## config.mk

```make
export PLATFORM = ihp-sg13g2
export DESIGN_NAME = ccd_trigger_responder
export DESIGN_NICKNAME = d
export VERILOG_FILES = /design/src/rtl/ccd_pkg.sv /design/src/rtl/cdc_sync_chain.sv /design/src/rtl/ccd_trigger_responder.sv
export SDC_FILE = /design/constraint.sdc
export NUM_CORES = 1
export LEC_CHECK = 0
export CAP_MARGIN = 30
export CORE_AREA = 24 24 87 90
export CTS_CLUSTER_DIAMETER = 200
export DETAILED_ROUTE_END_ITERATION = 10
export DIE_AREA = 0 0 111 114
export DONT_BUFFER_PORTS = 1
export SYNTH_ARGS = -nofsm -noshare
export SYNTH_HDL_FRONTEND = slang
export SYNTH_SLANG_ARGS = --single-unit
```

## constraint.sdc

```tcl
create_clock -name clk -period 1.26 [get_ports clk]
set_clock_uncertainty 0.05 [all_clocks]
set_input_delay 0.378 -clock clk [delete_from_list [all_inputs] [get_ports clk]]
set_output_delay 0.378 -clock clk [all_outputs]
set_load 0.005 [all_outputs]
```

## src/rtl/ccd_pkg.sv

```systemverilog
// Shared definitions for the toggle-encoded cross-clock trigger link.
// Both the destination-side responder and the source-side rate limiter use them.
package ccd_pkg;

  localparam int SYNC_STG_MIN = 1;

  typedef enum logic [1:0] {
    ST_EMPTY = 2'd0,
    ST_PEND  = 2'd1,
    ST_SAT   = 2'd2
  } ccd_state_e;

  // Largest trigger count a w-bit pending counter can hold.
  function automatic int pend_max(input int w);
    return (1 << w) - 1;
  endfunction

endpackage

```

## src/rtl/cdc_sync_chain.sv

```systemverilog
// Multi-flop level synchroniser for a single foreign-domain bit.
// Asynchronous active-low reset to 0.
module cdc_sync_chain #(
  parameter int STG = 2
) (
  input  logic clk,
  input  logic rst_n,
  input  logic d,
  output logic q
);

  logic [STG-1:0] sync_q;

  always_ff @(posedge clk or negedge rst_n) begin
    if (!rst_n) begin
      sync_q <= '0;
    end else begin
      sync_q[0] <= d;
      for (int i = 1; i < STG; i++) begin
        sync_q[i] <= sync_q[i-1];
      end
    end
  end

  assign q = sync_q[STG-1];

endmodule

```

## src/rtl/ccd_trigger_responder.sv

```systemverilog
// Destination side of the toggle trigger link: decodes toggle edges into events,
// queues them in a saturating counter and hands them out on a valid/ready port.
module ccd_trigger_responder
  import ccd_pkg::*;
#(
  parameter int SYNC_STG = 2,
  parameter int CNT_W    = 4
) (
  input  logic             clk,
  input  logic             rst_n,
  input  logic             tog_i,
  output logic             trig_valid,
  input  logic             trig_ready,
  output logic             ack_o,
  output logic [CNT_W-1:0] pending,
  output logic             overflow,
  input  logic             ovf_clr
);

  localparam logic [CNT_W-1:0] PEND_MAX = CNT_W'(pend_max(CNT_W));

  if (SYNC_STG < SYNC_STG_MIN) begin : g_stg_chk
    $error("ccd_trigger_responder: SYNC_STG must be at least SYNC_STG_MIN");
  end

  // Saturating step of the pending count; the MSB of the result flags a dropped event.
  function automatic logic [CNT_W:0] sat_step(input logic [CNT_W-1:0] cur,
                                              input logic             ev,
                                              input logic             cons);
    logic [CNT_W-1:0] nxt;
    logic             drop;
    nxt  = cur;
    drop = 1'b0;
    if (ev && !cons) begin
      if (cur == PEND_MAX) drop = 1'b1;
      else                 nxt  = cur + 1'b1;
    end else if (!ev && cons) begin
      nxt = cur - 1'b1;
    end
    return {drop, nxt};
  endfunction

  logic             tog_sync_p0;
  logic             tog_ref_p1;
  logic             ev_p1;
  logic             consume;
  logic             drop;
  logic [CNT_W-1:0] pend_nxt;
  ccd_state_e       state, state_nxt;

  cdc_sync_chain #(.STG(SYNC_STG)) u_tog_sync (
    .clk   (clk),
    .rst_n (rst_n),
    .d     (tog_i),
    .q     (tog_sync_p0)
  );

  // Stage p1: edge decode, registered so the counter sees a flip SYNC_STG+1 edges after sampling
  always_ff @(posedge clk or negedge rst_n) begin
    if (!rst_n) begin
      tog_ref_p1 <= 1'b0;
      ev_p1      <= 1'b0;
    end else begin
      tog_ref_p1 <= tog_sync_p0;
      ev_p1      <= tog_sync_p0 ^ tog_ref_p1;
    end
  end

  assign consume = trig_valid & trig_ready;

  always_comb begin
    {drop, pend_nxt} = sat_step(pending, ev_p1, consume);
  end

  always_comb begin
    state_nxt = state;
    case (state)
      ST_EMPTY: if (pend_nxt != '0) state_nxt = (pend_nxt == PEND_MAX) ? ST_SAT : ST_PEND;
      ST_PEND: begin
        if (pend_nxt == '0)            state_nxt = ST_EMPTY;
        else if (pend_nxt == PEND_MAX) state_nxt = ST_SAT;
      end
      ST_SAT:   if (pend_nxt != PEND_MAX) state_nxt = (pend_nxt == '0) ? ST_EMPTY : ST_PEND;
      default:  state_nxt = ST_EMPTY;
    endcase
  end

  // Stage p2: counter, FSM and all outputs are registered here
  always_ff @(posedge clk or negedge rst_n) begin
    if (!rst_n) begin
      state      <= ST_EMPTY;
      pending    <= '0;
      trig_valid <= 1'b0;
      ack_o      <= 1'b0;
      overflow   <= 1'b0;
    end else begin
      state      <= state_nxt;
      pending    <= pend_nxt;
      trig_valid <= (state_nxt != ST_EMPTY);
      if (consume) ack_o <= ~ack_o;
      if (drop)         overflow <= 1'b1;
      else if (ovf_clr) overflow <= 1'b0;
    end
  end

endmodule

```

==> results of run 1 <==
[path summary, 6_finish.rpt]
path,end,slack (ns),from,depth (start not counted)
worst max-delay path,pending[2],0.34,ev_p1,4
worst min-delay path,u_tog_sync.sync_q[1],0.16,u_tog_sync.sync_q[0],0
worst max register to register,pending[2],0.34,ev_p1,4
worst min register to register,u_tog_sync.sync_q[1],0.16,u_tog_sync.sync_q[0],0
max in group asynchronous,pending[1],0.89,rst_n,0
min in group asynchronous,ev_p1,0.25,rst_n,0
[synthesized netlist by cell type]
master     n
inv_1      3
a22oi_1    3
nor3_1     1
buf_4      1
and3_1     2
nand4_1    1
a21o_1     5
nor2b_1    2
a221oi_1   1
nor2_2     1
nand3b_1   1
o21ai_1    2
dfrbpq_1  13
xnor2_1    1
and4_2     1
nand3_1    5
nand2_2    1
a21oi_1    4
mux2_2     1
nor2_1     3
xor2_1     2
nand2_1    2
or2_1      1
[logic make-up after synthesis]
group / share of synthesized area [%]
AO/OA/AOI/OAI: 15.0
XOR/XNOR: 3.95
buffers and inverters: 2.80
flip-flops: 57.8
multiplexers: 1.81
AND/OR/NAND/NOR: 18.6
[routing by layer]
layer / track usage [%] / share of wire, %
Metal5: 0 / 0
Metal3: 2.96 / 44
Metal2: 5.71 / 55
Metal4: 0 / 0.17
[where the power goes]
group	switching (mW)	internal, mW
Clock	0.0810	0.0502
Sequential	0.103	0.706
Combinational	0.113	0.129
Total	0.297	0.885
[state kept, by name, summed over array words and instances (netlist names)]
name / cells
ack_o: 1
u_tog_sync.sync_q: 2
state: 2
tog_ref_p1: 1
overflow: 1
trig_valid: 1
ev_p1: 1
pending: 4
[metrics by stage]
stage | std cells | setup WS [ns]
finish | 61 | 0.336
global route | 61 | 0.261
CTS | 61 | 0.337
detailed placement | 57 | 0.238
global placement | 57 | 0.249
floorplan | 57 | 0.275
[cells in the final DEF (no fill, tap or decap)]
master	n
nand3b_1	1
a21o_1	5
a221oi_1	1
a21oi_1	4
dfrbpq_1	13
nor2_2	1
nand3_1	5
o21ai_1	2
and4_2	1
xnor2_1	1
inv_1	4
nor2b_1	2
and3_1	2
buf_2	3
mux2_2	1
xor2_1	2
nor2_1	3
a22oi_1	3
nand4_1	1
buf_1	1
nand2_2	1
nor3_1	1
nand2_1	2
or2_1	1
[cell type report]
type                            instances  area [um2]  area share, %
Sequential cell                        13         637           56.5
Multi-Input combinational cell         40         434           38.5
Clock buffer                            3        27.2           2.42
Inverter                                3        16.3           1.45
Clock inverter                          1        5.44          0.483
Timing Repair Buffer                    1        7.26          0.644
==> impl_results.md, run 1 <==
* Critical path's largest stage delay at 0.24 ns
* Metal2 wire length at 962 um
* Leak at 170 nW
* Tap cells at 0
* Crit path DAT at 0.91 ns
* I/O pin count at 12
* Layout cell share with drive strength beyond 1 at 11.5%
* Critical path required time at 1.25 ns
* Actual slew at the worst max-slew pin at 0.173 ns
* Crit-path slowest cell: dfrbpq_1
* Synth top area share at 57.8%
* Setup CP Type: register to register
* Vias in the first global route at 386
* First-pass GRT wire length at 2670 um
* Crit-path leading delay family: simple AND/OR/NAND/NOR gates
* N_diodes at 0
* Syn Inst Count at 57
* Endpoints failing hold at 0
* GPL Wtd Cong at 0.467
* Fin. max-slew vios at 0
* Synthesized area at 1100 um2
* Final Util at 29.6%
* Clk sink count at 13
* Post-route setup TNS at 0 ns
* GRT overflow at 0
* Syn Nets at 62
* RSZ-0062 raised after global routing: false
* Crit path buf inv count at 0
* DR WL Metal3 at 771 um
* Status: finished, final reports clean
* Max-fanout violation count at 0
* F_max at 1080 MHz
* Final Cell Area at 1130 um2
* Site row count at 16
* Antenna-violating nets left at 0
* Worst Setup End Kind: register
* Num CTS Buffers at 3
* P per Cell Area at 1050 nW/um2
* Root Buffer: buf_2
* Die area at 12700 um2
* Sum of routed wire length over all layers at 1740 um
* Period utilisation layout at 73.3%
* Placed cell areas at 1090 um2
* Largest net degree at the start of global routing at 14
* Synth Area per Inst at 19.3 um2
* Clock transition at path regs at 0.07 ns
* Critical Path, Cell by Cell: nand3b_1 > nor2_2 > nor2_1 > a221oi_1
* Clk Latency, worst-skew pair at 0.17 ns
* Vias at 408
* DRC at 0
* Via/cell ratio at 6.69
* Tmin final at 0.924 ns
* Max_slew headroom at 93.1%
* CTS tree: built
* Starting Density at 29.0%
* #FFs+latches synth at 13
* Synth top area cells: dfrbpq_1, a21o_1, nand3_1
* Final Total Pwr at 1.18 mW
* Final setup viols at 0
* Hold WS at 0.157 ns
* Placeable Area at 3800 um2
* Area delta synth->final at 2.31%
* DRT Pass-1 Iters at 2
* Die Height at 114 um
* CTS H-tree lvls at 1
* I/O Buffers at 0
* Synth area leader: dfrbpq_1
* Distinct cells, synth at 23
* DR WL Metal4 at 3 um
* Initial antenna violation count at 0
* PostCTS Resize Cnt at 0
* Maxcap violations at 0
* Max clock buf depth at 2
* Detailed placement HPWL at 1330 um
* Yosys warning count at 1
* Die Wd at 111 um
* Initial DRC count at 20
* NumNets Final at 67
* Fill cells at 262
* Tot GR Track Use at 2.07%
* HP Class: register to register
* Drt wl/cell at 28.5 um
* Post-CTS setup buffers at 0
* Crit Path Max Fanout at 7
* Worst VDD drop at 3.40 mV
* Seq/Total Area, Yosys at 57.8%
* Hold buffers post-CTS at 0
* Worst Setup Start Kind: register
Note: power is estimated with default switching activity, not from simulation.
==> run 2, diff against run 1 <==
ABC_AREA = 1   (was default)
clock period = 0.8 ns   (was 1.26 ns; I/O delays follow)
==> run 2 against run 1 <==
  * The run now ends with negative setup slack unresolved
  * Power up 98%
  * Cell count up 46%
  * Combinational power rose to 3.5 times the previous value
  * Sequential power up 58%
  * Design area up 21%
  * First-iteration DRC count up 110%
  * Via count up 11%
  * Critical path type unchanged
  * Critical endpoint is now state[0]
  * Largest cell class unchanged
  * Largest power group unchanged
  * Highest routed layer unchanged
==> impl_results.md, run 2 <==
* Status: finished, violations left
* Failing checks: negative setup slack
* Largest regs: pending (4), state (2), u_tog_sync.sync_q (2)
* CTS tree: built
* CTS H-tree lvls at 1
* Max-fanout violation count at 0
* Critical path required time at 0.82 ns
* Metal2 wire length at 837 um
* Worst Setup End Kind: register
* Tap cells at 0
* Fill cells at 251
* I/O pin count at 12
* Maxcap violations at 0
* Clk Latency, worst-skew pair at 0.17 ns
* Sum of routed wire length over all layers at 1720 um
* Layout cell share with drive strength beyond 1 at 43.8%
* Final Cell Area at 1360 um2
* Die area at 12700 um2
* Synthesized area at 1110 um2
* Starting Density at 29.1%
* Largest net degree at the start of global routing at 14
* Distinct cells, synth at 16
* Synth top area cells: dfrbpq_1, nand2_1, nand2_2
* Post-synth top cells: dfrbpq_1, nand2_1, inv_1, nand2_2, nand3_1
* Synth top area share at 57.5%
* F_max at 963 MHz
* Num CTS Buffers at 3
* Max_slew headroom at 94.0%
* RSZ-0062 raised after global routing: true
* Max reg flops at 4
* Placeable Area at 3800 um2
* Worst setup margin at -0.239 ns
* Detailed placement HPWL at 1340 um
* Placed cell count at 81
* Clock transition at path regs at 0.07 ns
* Leading cell type in the layout, fill and taps excluded: buf_1
* Dpl ws at -0.231 ns
* Actual slew at the worst max-slew pin at 0.151 ns
* Antenna-violating nets left at 0
* Yosys warning count at 1
* Setup CP Type: register to register
* Syn Nets at 69
* Initial antenna violation count at 0
* P per Cell Area at 1710 nW/um2
* Period utilisation layout at 130%
* First-pass GRT wire length at 2890 um
* Area delta synth->final at 23.1%
* Fin cells at 89
* Post-route setup TNS at -1.16 ns
* GPL Wtd Cong at 0.490
* DRT Pass-1 Iters at 3
* Via/cell ratio at 5.08
* Worst Setup Start Kind: register
* Register name with the most flops: pending
* Die Wd at 111 um
* Die Height at 114 um
* Syn Inst Count at 64
* Leak at 160 nW
* Initial DRC count at 43
* Vias in the first global route at 502
* Crit path DAT at 1.05 ns
* Root Buffer: buf_2
* Top_reg_cell synth: dfrbpq_1
* DRC at 0
* HP Class: input port to register
* Fin. max-slew vios at 0
* Drt wl/cell at 19.3 um
* Placed cell areas at 1240 um2
* #FFs+latches synth at 13
* Commonest cells after routing, fill and taps aside: buf_1, nand2_2, nand2_1, buf_2, dfrbpq_1
* Endpoints failing hold at 0
* Final setup viols at 9
* GRT overflow at 0
* Crit Path Max Fanout at 3
* N_diodes at 0
* Worst VDD drop at 11.5 mV
* Synth Area per Inst at 17.3 um2
* Max clock buf depth at 2
* Clk sink count at 13
* Seq/Total Area, Yosys at 57.5%
* DR WL Metal3 at 876 um
* DR WL Metal4 at 6 um
* I/O Buffers at 0
* Tmin final at 1.04 ns
* Tot GR Track Use at 2.10%
* NumNets Final at 95
* Vias at 452
* Site row count at 16
* Synth area leader: dfrbpq_1
[run 2: cell types whose count changed in the layout (fill, tap and decap cells not counted), sizes merged, moves of 2 or more]
cell | before | now
nor2b | 2 | 6
inv | 4 | 9
buf | 4 | 24
xnor2 | 1 | 3
a21oi | 4 | 2
nand2 | 3 | 19
a22oi | 3 | 0
and3 | 2 | 0
a21o | 5 | 0
[run 2: area by class of cell]
class / instances / area [um2] / area share, %
Timing Repair Buffer: 21 / 178 / 13.0
Inverter: 8 / 52.6 / 3.86
Clock inverter: 1 / 5.44 / 0.399
Multi-Input combinational cell: 43 / 452 / 33.2
Sequential cell: 13 / 648 / 47.5
Clock buffer: 3 / 27.2 / 2.00
[run 2: cells by family (layout without fill, tap and decap cells)]
family	after synthesis	in the layout	synth area share, %
AO/OA/AOI/OAI	3	3	3.44
buffers and inverters	8	33	4.59
AND/OR/NAND/NOR	36	36	29.2
flip-flops	13	13	57.5
XOR/XNOR	4	4	5.25
[run 2: final timing paths]
check / startpoint / to / slack, ns / cells after the start
setup / recovery: ev_p1 / state[0] / -0.24 / 9
hold / removal: tog_i / u_tog_sync.sync_q[0] / 0.04 / 0
setup reg to reg: ev_p1 / state[0] / -0.24 / 9
hold reg to reg: u_tog_sync.sync_q[0] / u_tog_sync.sync_q[1] / 0.16 / 0
max in group asynchronous: rst_n / pending[2] / 0.56 / 0
min in group asynchronous: rst_n / state[0] / 0.11 / 0
[run 2: layer usage]
metal / global-route usage, % / share of wire, % / vias to the layer above
Metal1: - / - / 259
Metal2: 4.55 / 49 / 191
Metal3: 3.92 / 51 / 2
Metal4: 0 / 0.35 / 0
Metal5: 0 / 0 / -
[run 2: stage by stage]
step / hold slack [ns] / power [mW] / utilization [%]
after CTS: 0.0350 / 2.26 / 34.4
final: 0.0405 / 2.34 / 35.8
after floorplan: 0.134 / 1.76 / -
after detailed placement: 0.137 / 2.02 / 32.6
after global routing: 0.0151 / 2.50 / 35.8
after global placement: 0.135 / 1.99 / 32.6
[run 2: worst max-delay path: stages (launching register included)]
cell and delay, ns:
dfrbpq_2 0.21, inv_4 0.03, buf_2 0.07, a21oi_2 0.08, nand3_1 0.11, buf_2 0.12
nand2_2 0.04, nor2b_2 0.10, nand2_2 0.05, nor2b_1 0.07
[run 2: timing repair]
action                                  CTS  global route
endpoints found under the setup margin    8            13
hold buffers                              0             0
gates resized for setup                   9            10
setup buffers                             3             4
pin swaps                                 6             3
[run 2: where the power goes]
group	total, mW	internal (mW)	switching [mW]
Clock	0.202	0.0790	0.123
Combinational	0.858	0.446	0.412
Sequential	1.28	1.17	0.108
Total	2.34	1.69	0.643
==> run 3, diff against run 2 <==
PLACE_DENSITY_LB_ADDON = 0.05   (was default)
==> run 3 against run 2 <==
  * The run still ends with negative setup slack unresolved
  * Die area did not move
  * Cell count rose by 4.5%
  * First-iteration DRC count fell by 60%
  * Clock power barely moved
  * Setup slack improved by 0.023 ns
  * Critical path type unchanged
==> impl_results.md, run 3 (synthesized netlist as in run 2, its figures left out) <==
* Status: finished, violations left
* Failing checks: negative setup slack
* Post-route setup TNS at -1.21 ns
* CTS tree: built
* Final Util at 35.7%
* Tap cells at 0
* Leak at 157 nW
* Die Height at 114 um
* Vias at 474
* Maxcap violations at 0
* Worst setup margin at -0.216 ns
* Placed cell areas at 1240 um2
* Top Usage Layer GRT: Metal2
* Worst Setup Start Kind: register
* Layout cell share with drive strength beyond 1 at 36.6%
* GR Layer Usage Metal3 at 4.26%
* Die Wd at 111 um
* Placed cell count at 81
* Final setup viols at 11
* Register name with the most flops: pending
* Fin. max-slew vios at 0
* Crit path DAT at 1.03 ns
* Die area at 12700 um2
* Antenna-violating nets left at 0
* Leading cell type in the layout, fill and taps excluded: buf_1
* Largest net degree at the start of global routing at 14
* Site row count at 16
* HP Class: input port to register
* Largest regs: pending (4), state (2), u_tog_sync.sync_q (2)
* Max reg flops at 4
* F_max at 984 MHz
* DRC at 0
* Final Cell Area at 1360 um2
* DRT Pass-1 Iters at 4
* Initial antenna violation count at 0
* Via/cell ratio at 5.10
* Initial DRC count at 17
* RSZ-0062 raised after global routing: true
* Clk sink count at 13
* Detailed placement HPWL at 1440 um
* I/O pin count at 12
* Worst VDD drop at 11.3 mV
* First-pass GRT wire length at 3120 um
* GRT overflow at 0
* Max clock buf depth at 2
* N_diodes at 0
* P per Cell Area at 1730 nW/um2
* Endpoints failing hold at 0
* Area delta synth->final at 22.8%
* Metal2 Use GR at 5.28%
* Tmin final at 1.02 ns
* Starting Density at 29.1%
* Critical path required time at 0.82 ns
* Dpl ws at -0.238 ns
* Num CTS Buffers at 3
* Global Route Metal4 Usage at 0%
* Clk Latency, worst-skew pair at 0.17 ns
* Vias in the first global route at 510
* Hold WS at 0.0429 ns
* Actual slew at the worst max-slew pin at 0.134 ns
* Max_slew headroom at 94.7%
* Sum of routed wire length over all layers at 1830 um
* Fin cells at 93
* Tot GR Track Use at 2.36%
* Worst Setup End Kind: register
* Placeable Area at 3800 um2
* Commonest cells after routing, fill and taps aside: buf_1, nand2_1, buf_2
* GPL Wtd Cong at 0.489
* Clock transition at path regs at 0.07 ns
* Root Buffer: buf_2
* I/O Buffers at 0
* NumNets Final at 99
* Final Total Pwr at 2.34 mW
* CTS H-tree lvls at 1
* Drt wl/cell at 19.6 um
* Crit Path Max Fanout at 5
* Max-fanout violation count at 0
* Setup CP Type: register to register
* Period utilisation layout at 127%
[run 3: cell types whose count changed in the layout (fill, tap and decap cells not counted)]
cell	previous run	this run
nand2_1	8	11
buf_1	15	19
dfrbpq_1	7	8
nand2_2	11	8
nor2b_2	4	3
buf_2	8	9
inv_2	2	3
nor2b_1	2	3
dfrbpq_2	6	5
nor2_2	4	3
inv_1	6	5
buf_8	1	0
nor2_1	0	1
[run 3: final cells by class]
type / count / area, um2
timing repair buffer: 25 / 192
sequential: 13 / 646
fill: 258 / 2440
clock inverter: 1 / 5.44
inverter: 8 / 54.4
clock buffer: 3 / 27.2
multi-input combinational: 43 / 434
[run 3: what timing repair did]
| action | CTS | global route |
|---|---|---|
| pin swaps | 1 | 0 |
| gates resized for setup | 6 | 7 |
| endpoints found under the setup margin | 12 | 12 |
| hold buffers | 0 | 0 |
| setup buffers | 4 | 5 |
| endpoints found under the hold margin | 0 | 0 |
[run 3: final timing paths]
check | end | cells past startpoint | start | slack, ns
worst max-delay path | state[0] | 8 | pending[1] | -0.22
worst min-delay path | u_tog_sync.sync_q[0] | 0 | tog_i | 0.04
worst max register to register | state[0] | 8 | pending[1] | -0.22
worst min register to register | u_tog_sync.sync_q[1] | 0 | u_tog_sync.sync_q[0] | 0.15
max in group asynchronous | ack_o | 0 | rst_n | 0.56
min in group asynchronous | state[0] | 0 | rst_n | 0.11
[run 3: metal layers]
metal	vias to the layer above	wire length (um)
Metal2	204	877
Metal5	-	0
Metal4	0	8
Metal3	4	939
Metal1	266	-
[run 3: power breakdown]
group / internal (mW) / total, mW / switching [mW]
Clock: 0.0791 / 0.204 / 0.125
Sequential: 1.16 / 1.28 / 0.113
Combinational: 0.454 / 0.863 / 0.409
Total: 1.70 / 2.34 / 0.648
[run 3: critical path, cell delays in order (launching register included)]
cell and delay, ns:
dfrbpq_2 0.23, nand2_2 0.08, nor2_2 0.05, nand3_1 0.12, buf_2 0.11, nand2_2 0.04
nor2b_2 0.10, nand2_2 0.05, nor2b_1 0.07
